$ cat src/rtl/add16_pkg.sv
// Shared definitions for the sequential 16-bit adder wrapper:
// FSM encoding, datapath width and settle-counter width.
package add16_pkg;

  localparam int WIDTH = 16;
  localparam int CNT_W = 8;

  typedef logic [1:0] state_t;

  localparam state_t IDLE   = 2'd0;
  localparam state_t SETTLE = 2'd1;
  localparam state_t HOLD   = 2'd2;

endpackage

$ cat src/rtl/add16_seq_ctrl_rca.sv
// 16-bit ripple-carry adder: a plain chain of full adders with no registers,
// so its outputs are only meaningful once the carry has rippled through.
module RCA_16bits
  import add16_pkg::*;
(
  input  logic [WIDTH-1:0] A,
  input  logic [WIDTH-1:0] B,
  input  logic             C0,
  output logic [WIDTH-1:0] Sum,
  output logic             C4
);

  logic [WIDTH:0] carry;

  assign carry[0] = C0;

  for (genvar i = 0; i < WIDTH; i++) begin : g_fa
    assign Sum[i]     = A[i] ^ B[i] ^ carry[i];
    assign carry[i+1] = (A[i] & B[i]) | (carry[i] & (A[i] ^ B[i]));
  end

  assign C4 = carry[WIDTH];

endmodule

$ cat src/rtl/add16_seq_ctrl.sv
// Handshaked front/back end for RCA_16bits: registers operands, waits a fixed
// number of cycles for the ripple to settle, then presents the captured result.
module add16_seq_ctrl
  import add16_pkg::*;
#(
  parameter int SETTLE_CYCLES = 4
)
(
  input  logic             clk,
  input  logic             rst_n,
  input  logic             in_valid,
  output logic             in_ready,
  input  logic [WIDTH-1:0] in_a,
  input  logic [WIDTH-1:0] in_b,
  input  logic             in_cin,
  input  logic             in_acc,
  input  logic             acc_clr,
  output logic             out_valid,
  input  logic             out_ready,
  output logic [WIDTH-1:0] out_sum,
  output logic             out_cout,
  output logic [WIDTH-1:0] acc_q
);

  state_t           state;
  logic [CNT_W-1:0] cnt;
  logic [WIDTH-1:0] op_a;
  logic [WIDTH-1:0] op_b;
  logic             op_cin;
  logic [WIDTH-1:0] acc;
  logic [WIDTH-1:0] rca_sum;
  logic             rca_cout;

  // Adder sees only the registered operands, so it is stable through SETTLE.
  RCA_16bits u_rca (
    .A   (op_a),
    .B   (op_b),
    .C0  (op_cin),
    .Sum (rca_sum),
    .C4  (rca_cout)
  );

  assign in_ready  = (state == IDLE);
  assign out_valid = (state == HOLD);
  assign acc_q     = acc;

  always_ff @(posedge clk or negedge rst_n) begin
    if (!rst_n) begin
      state    <= IDLE;
      cnt      <= '0;
      op_a     <= '0;
      op_b     <= '0;
      op_cin   <= 1'b0;
      out_sum  <= '0;
      out_cout <= 1'b0;
      acc      <= '0;
    end else begin
      case (state)
        IDLE: begin
          if (acc_clr) begin
            acc <= '0;
          end
          if (in_valid) begin
            op_a   <= in_a;
            op_cin <= in_cin;
            cnt    <= CNT_W'(SETTLE_CYCLES);
            state  <= SETTLE;
            // A simultaneous clear wins, so the accumulator operand reads as zero.
            if (in_acc) begin
              op_b <= acc_clr ? '0 : acc;
            end else begin
              op_b <= in_b;
            end
          end
        end
        SETTLE: begin
          cnt <= cnt - 1'b1;
          if (cnt == CNT_W'(1)) begin
            out_sum  <= rca_sum;
            out_cout <= rca_cout;
            acc      <= rca_sum;
            state    <= HOLD;
          end
        end
        HOLD: begin
          if (out_ready) begin
            state <= IDLE;
          end
        end
        default: begin
          state <= IDLE;
        end
      endcase
    end
  end

endmodule

$ cat config.mk
export PLATFORM = ihp-sg13g2
export DESIGN_NAME = add16_seq_ctrl
export DESIGN_NICKNAME = d
export VERILOG_FILES = /design/src/rtl/add16_pkg.sv /design/src/rtl/add16_seq_ctrl_rca.sv /design/src/rtl/add16_seq_ctrl.sv
export SDC_FILE = /design/constraint.sdc
export NUM_CORES = 1
export LEC_CHECK = 0
export BUFFER_PORTS_ARGS = -buffer_cell sg13g2_buf_2
export CORE_MARGIN = 20
export CORE_UTILIZATION = 60
export DETAILED_ROUTE_END_ITERATION = 7
export PLACE_DENSITY = 0.86
export SYNTH_ARGS = -nofsm -noshare
export SYNTH_HDL_FRONTEND = slang
export SYNTH_SLANG_ARGS = --single-unit
$ cat constraint.sdc
create_clock -name clk -period 2.38 [get_ports clk]
set_input_delay 0.357 -clock clk [delete_from_list [all_inputs] [get_ports clk]]
set_output_delay 0.357 -clock clk [all_outputs]
set_load 0.005 [all_outputs]
* Word level (Yosys, flattened, before mapping)
Index checks and enable logic that the tools add are counted.
** Storage, ports and cells
- Bits in registers :: 76
- Input bits :: 39
** Operators by class
- Equality and inequality tests :: 6
- Bitwise operators :: 80
- Reduce and logical (&&, ||, !) cells :: 7
- Muxes and demuxes :: 10
- Add/subtract/negate cells :: 1
** Operators with widths (count)
- 16-bit two-way mux :: 3
- 1-bit AND :: 32
- 16-bit one-hot mux with 2 select lines :: 1
- 1-bit bitwise XOR :: 32
- 1-bit bitwise OR :: 16
- 8-bit one-hot mux with 2 select lines :: 1
- 8-bit by 1-bit equality test with 1-bit output (second input constant) :: 1
- 8-bit two-way mux :: 1
- 2-bit AND reduction :: 4
- 8-bit by 1-bit subtractor with 8-bit output (second input constant) :: 1
- 2-bit two-way mux :: 3
- 2-bit one-hot mux with 3 select lines :: 1
- 2-bit != test (second input constant) :: 2
- 3-bit AND reduction :: 1
- 2-bit by 1-bit equality test with 1-bit output (second input constant) :: 1
- 2-bit equality test (second input constant) :: 1
- 2-bit logical NOT :: 1
- 2-bit by 1-bit != test with 1-bit output (second input constant) :: 1
- 2-bit nonzero test :: 1

* Longest topological paths before layout
- Depth after elaboration :: 34
- Gate-level depth with buffers :: 10
- Mapped depth without buffers :: 8

* Hierarchy
Synthesis repeated with hierarchy kept, for this count alone.
** Second synthesis, totals
- Cell total of the unflattened synthesis :: 457
- Area, all modules :: 7476.8 sq um
** By module, submodules not included
- add16_seq_ctrl :: times used 1, area an instance 5940.2 sq um, sequential area each 3723.1 sq um, cells each 308
- RCA_16bits :: times used 1, area an instance 1536.6 sq um, sequential area each 0.0 sq um, cells each 149

* Worst setup path after synthesis
Ideal clock, no wire load.
- Path kind :: reg-to-reg
- Start :: register op_b[3]
- End :: register acc[15], in the netlist acc_q[15]
- Cell stages (with the launch flop) :: 11
- Library setup time :: 0.128 ns
- Setup slack :: 1.025 ns
- Arrival time :: 1.227 ns
- Cells stage by stage :: dfrbpq_1 -> buf_8 -> a22oi_1 -> nand3_1 -> o21ai_1 -> buf_4 -> o21ai_1 -> o21ai_1 -> a21oi_2 -> xnor2_1 -> o21ai_1
** On the way
- Longest elaborated chain between the ends :: 28
- Elaborated cells on any way between the ends :: 29
- Those cells by class :: 2 x mux; 27 x bitwise
** RTL lines
- start: declaration :: line add16_seq_ctrl.sv:28 : logic [WIDTH-1:0] op_b;
- start signal: assignment :: line add16_seq_ctrl.sv:70 : op_b <= acc_clr ? '0 : acc;
- start signal: assignment :: line add16_seq_ctrl.sv:72 : op_b <= in_b;
- 1-bit bitwise XOR :: line add16_seq_ctrl_rca.sv:19 : assign carry[i+1] = (A[i] & B[i]) | (carry[i] & (A[i] ^ B[i]));
- 1-bit AND :: line add16_seq_ctrl_rca.sv:19
- 1-bit bitwise OR * :: line add16_seq_ctrl_rca.sv:19
- 1-bit AND * :: line add16_seq_ctrl_rca.sv:19
- 1-bit bitwise OR * :: line add16_seq_ctrl_rca.sv:19
- 1-bit AND * :: line add16_seq_ctrl_rca.sv:19
- 1-bit bitwise OR * :: line add16_seq_ctrl_rca.sv:19
- 1-bit AND * :: line add16_seq_ctrl_rca.sv:19
- [12 not listed]
- 1-bit bitwise OR * :: line add16_seq_ctrl_rca.sv:19
- 1-bit AND * :: line add16_seq_ctrl_rca.sv:19
- 1-bit bitwise OR * :: line add16_seq_ctrl_rca.sv:19
- 1-bit AND * :: line add16_seq_ctrl_rca.sv:19
- 1-bit bitwise OR * :: line add16_seq_ctrl_rca.sv:19
- 1-bit bitwise XOR * :: line add16_seq_ctrl_rca.sv:18 : assign Sum[i] = A[i] ^ B[i] ^ carry[i];
- 16-bit two-way mux * :: line add16_seq_ctrl.sv:78 : if (cnt == CNT_W'(1)) begin
- 16-bit one-hot mux with 2 select lines * :: line add16_seq_ctrl.sv:58 : case (state)
- end signal: assignment :: line add16_seq_ctrl.sv:81 : acc <= rca_sum;
- end: declaration :: line add16_seq_ctrl.sv:30 : logic [WIDTH-1:0] acc;
Every way passes the cells marked *; elsewhere a longest branch is shown, timed or not. The select of a mux whose other input is x is not followed.
A chain may end at the register's enable or synchronous reset.

* Worst setup path after layout
- Start :: register op_b[2]
- End :: register acc[15], in the netlist acc_q[15]
** On the way
- Longest elaborated chain between the ends :: 30
- Elaborated cells on any way between the ends :: 31
- Those cells by class :: 2 x mux; 29 x bitwise
** RTL lines (line)
- 1-bit bitwise XOR :: add16_seq_ctrl_rca.sv:19
- 1-bit AND :: add16_seq_ctrl_rca.sv:19
- 1-bit bitwise OR * :: add16_seq_ctrl_rca.sv:19
- 1-bit AND * :: add16_seq_ctrl_rca.sv:19
- 1-bit bitwise OR * :: add16_seq_ctrl_rca.sv:19
- 1-bit AND * :: add16_seq_ctrl_rca.sv:19
- 1-bit bitwise OR * :: add16_seq_ctrl_rca.sv:19
- 1-bit AND * :: add16_seq_ctrl_rca.sv:19
- [14 not listed]
- 1-bit bitwise OR * :: add16_seq_ctrl_rca.sv:19
- 1-bit AND * :: add16_seq_ctrl_rca.sv:19
- 1-bit bitwise OR * :: add16_seq_ctrl_rca.sv:19
- 1-bit AND * :: add16_seq_ctrl_rca.sv:19
- 1-bit bitwise OR * :: add16_seq_ctrl_rca.sv:19
- 1-bit bitwise XOR * :: add16_seq_ctrl_rca.sv:18
- 16-bit two-way mux * :: add16_seq_ctrl.sv:78
- 16-bit one-hot mux with 2 select lines * :: add16_seq_ctrl.sv:58
Marked as above.

==> impl_metrics.tcl <==
set metrics [dict create \
    outcome "complete, but fails checks" \
    violations "fanout limit" \
    cp_max_fo 7 \
    p_int_mw 3.917 \
    yosysTopAreaCell "dfrbpq_1" \
    rsz0062_at_grt "false" \
    synth_common_cells "dfrbpq_1, o21ai_1, a21oi_1, nor2_1, nand2_1" \
    hp-class "input port to flop" \
    r2r_cells 8 \
    swShare_pct 29.90 \
    multi_input_area_um2 3130 \
    postPlaceCellArea_um2 7940 \
    ant_nets 0 \
    place_congestion 0.5090 \
    worstMarginPinSlew_ns 0.3758 \
    cp-end-kind "flop" \
    cts_resized 0 \
    setup_viol 0 \
    clk_latency_ns 0.33 \
    cellPowerDensity_nw_per_um2 668.9 \
    synth_seq_area_share_pct 50.28 \
    netlist.area_leader.share_pct 50.28 \
    synth_cell_type_count 30 \
    ys_warn_count 1 \
    p_leak_nw 264.7 \
    wire_per_inst_um 25.20 \
    cpPeakStageDelay_ns 0.32 \
    htree_levels 4 \
    synthFlopType "dfrbpq_1" \
    cp.arrival_ns 1.93 \
    path_clk_slew_ns 0.04 \
    period_share_pct 72.50 \
    synth_most_common_cell "dfrbpq_1" \
    die_w_um 151.1 \
    rr_endpoint "acc_q[15]" \
    io_pins 74 \
    fill_cells 544 \
    area_delta_synth_final_pct 12.82 \
    ir_drop_mv 7.909 \
    critPathLaunchType "flop" \
    final_area_um2 8354 \
    synthCells 452 \
    period_minus_slack_ns 1.725 \
    cts.sink_count 76 \
    synth_area_um2 7405 \
    rr_startpoint "op_b[2]" \
    die_area_um2 22830 \
    ff2ff_setup_slack_ns 0.65 \
    p_comb_share_pct 31.8 \
    wl_metal4_um 365 \
    drv_cap 0 \
    hold_viol 0 \
    hold_buffers 0 \
    critical_path_required_ns 2.58 \
    hold_path_startpoint "in_a[9]" \
    synth_nets 491 \
    drive_gt1_share_pct 17.27 \
    dp_hpwl_um 10790 \
    path_cells "a22oi_1 -> nand3_1 -> o21ai_1 -> o21ai_1 -> o21ai_1 -> a21oi_2 -> xnor2_1 -> o21ai_1" \
    grt_usage_pct 8.480 \
    tns_ns 0 \
    cp_common_cell "o21ai_1" \
    clockPowerShare_pct 15.1 \
    avgSynthCellArea_um2 16.38 \
    power.total_mw 5.588 \
    clock_tree.buffer_depth 2 \
    nNetsFinal 587 \
    fmax_ghz 0.5795 \
    wirelength_um 13860 \
    ctsRootBufferMaster "buf_4" \
    grt_pass1_vias 3414 \
    drt_iter0_markers 218 \
    drc_errors 0 \
    maxSlewViolCount 0 \
    grt-ovfl-total 0 \
    cts_tree "built" \
    n_antenna_cell 0 \
    whs_path_depth 3 \
    start_util_pct 63.10 \
    synth_area_leaders "dfrbpq_1, o21ai_1, a21oi_1" \
    regArea_um2 3723 \
    grt_pass1_wl_um 21630 \
    firstDrtPassIters 4 \
    antenna_found_initial 0 \
    p_switching_mw 1.670 \
    grt_max_degree 17 \
    whs_ns 0.1896 \
    postCtsSetupRepairBufs 0 \
    drv_fanout 1 \
    slowest_stage "o21ai_1" \
    wl_metal3_um 5905 \
    synth_seq_cells 76 \
    port_buffers 73 \
    die_h_um 151.1 \
    critPathTopFamily "compound AO/OA/AOI/OAI gates" \
    metal2_length_um 7587 \
    numCtsBuffers 17 \
    critPathKind "flop to flop" \
    slew-limit-headroom_pct 85.01 \
    pwr-share-seq_pct 53.1 \
    rows 28 \
    vias_per_cell 6.171 \
    path_buf_inv 0 \
    hold_path_end "op_a[9]" \
    n_tap_cell 0 \
    finClkSkew_ns 0.005007 \
    core_um2 11740 \
    dr_total_vias 3394 \
]
worst max path at each step:
| stage | from | cells after the start | end | slack (ns) |
|---|---|---|---|---|
| floorplan | op_b[3] | 10 | acc_q[15] | 1.03 |
| global placement | op_b[2] | 8 | out_sum[15] | 0.75 |
| detailed placement | op_b[3] | 8 | acc_q[15] | 0.67 |
| CTS | op_b[0] | 8 | acc_q[15] | 0.67 |
| global route | op_b[0] | 8 | acc_q[15] | 0.49 |
| finish | op_b[2] | 8 | acc_q[15] | 0.65 |
sequential cells by signal (all words and copies together) (netlist names):
signal	count
acc_q	16
cnt	8
op_a	16
op_b	16
op_cin	1
out_cout	1
out_sum	16
state	2
cell families after synthesis:
family	share of synthesized area [%]
buffers and inverters	7.449
AO/OA/AOI/OAI	16.68
multiplexers	3.431
XOR/XNOR	5.881
flip-flops	50.28
AND/OR/NAND/NOR	16.27
routing by layer:
layer	GRT usage, %	share of wire (%)
Metal4	0.1640	2.6
Metal3	12.60	43
Metal2	22.30	55
Metal5	0	0
cells in the final DEF (no fill, tap or decap), drive strengths merged:
cell and n:
a221oi 3, dfrbpq 76, mux2 14, nand2b 9, nand2 40, a21o 21
nand3 11, or2 4, and2 4, nor4 2, buf 125, or3 1
nor2b 4, a21oi 46, xnor2 24, xor2 6, or4 1, nor3 26
nor2 43, a22oi 7, inv 35, nand3b 1, o21ai 47
through the flow:
step	cells	util, %	setup slack (ns)
after floorplan	452	-	1.025
after global placement	529	67.66	0.7488
after detailed placement	529	67.66	0.6710
after CTS	550	71.18	0.6663
after global routing	550	71.18	0.4867
final	550	71.18	0.6545
layout make-up:
class	instances	share of cell area (%)
Clock buffer	17	4.692
Clock inverter	4	0.2606
Inverter	31	2.020
Multi-Input combinational cell	314	37.47
Sequential cell	76	44.57
Timing Repair Buffer	108	10.99
tightest hold or removal path: cells and delay by family:
kind,cells,cell delay [ns]
compound gates,1,0.04
buf+inv,1,0.06
simple gates,1,0.03
power by group through the flow:
| stage | logic [mW] | clock network, mW | registers, mW |
|---|---|---|---|
| detailed placement | 1.75 | 0 | 2.98 |
| floorplan | 1.51 | 0 | 2.79 |
| global route | 1.98 | 0.906 | 3.02 |
| global placement | 1.70 | 0 | 2.94 |
| CTS | 1.78 | 0.856 | 2.96 |
| finish | 1.78 | 0.846 | 2.96 |
(Power assumes the default switching activity.)
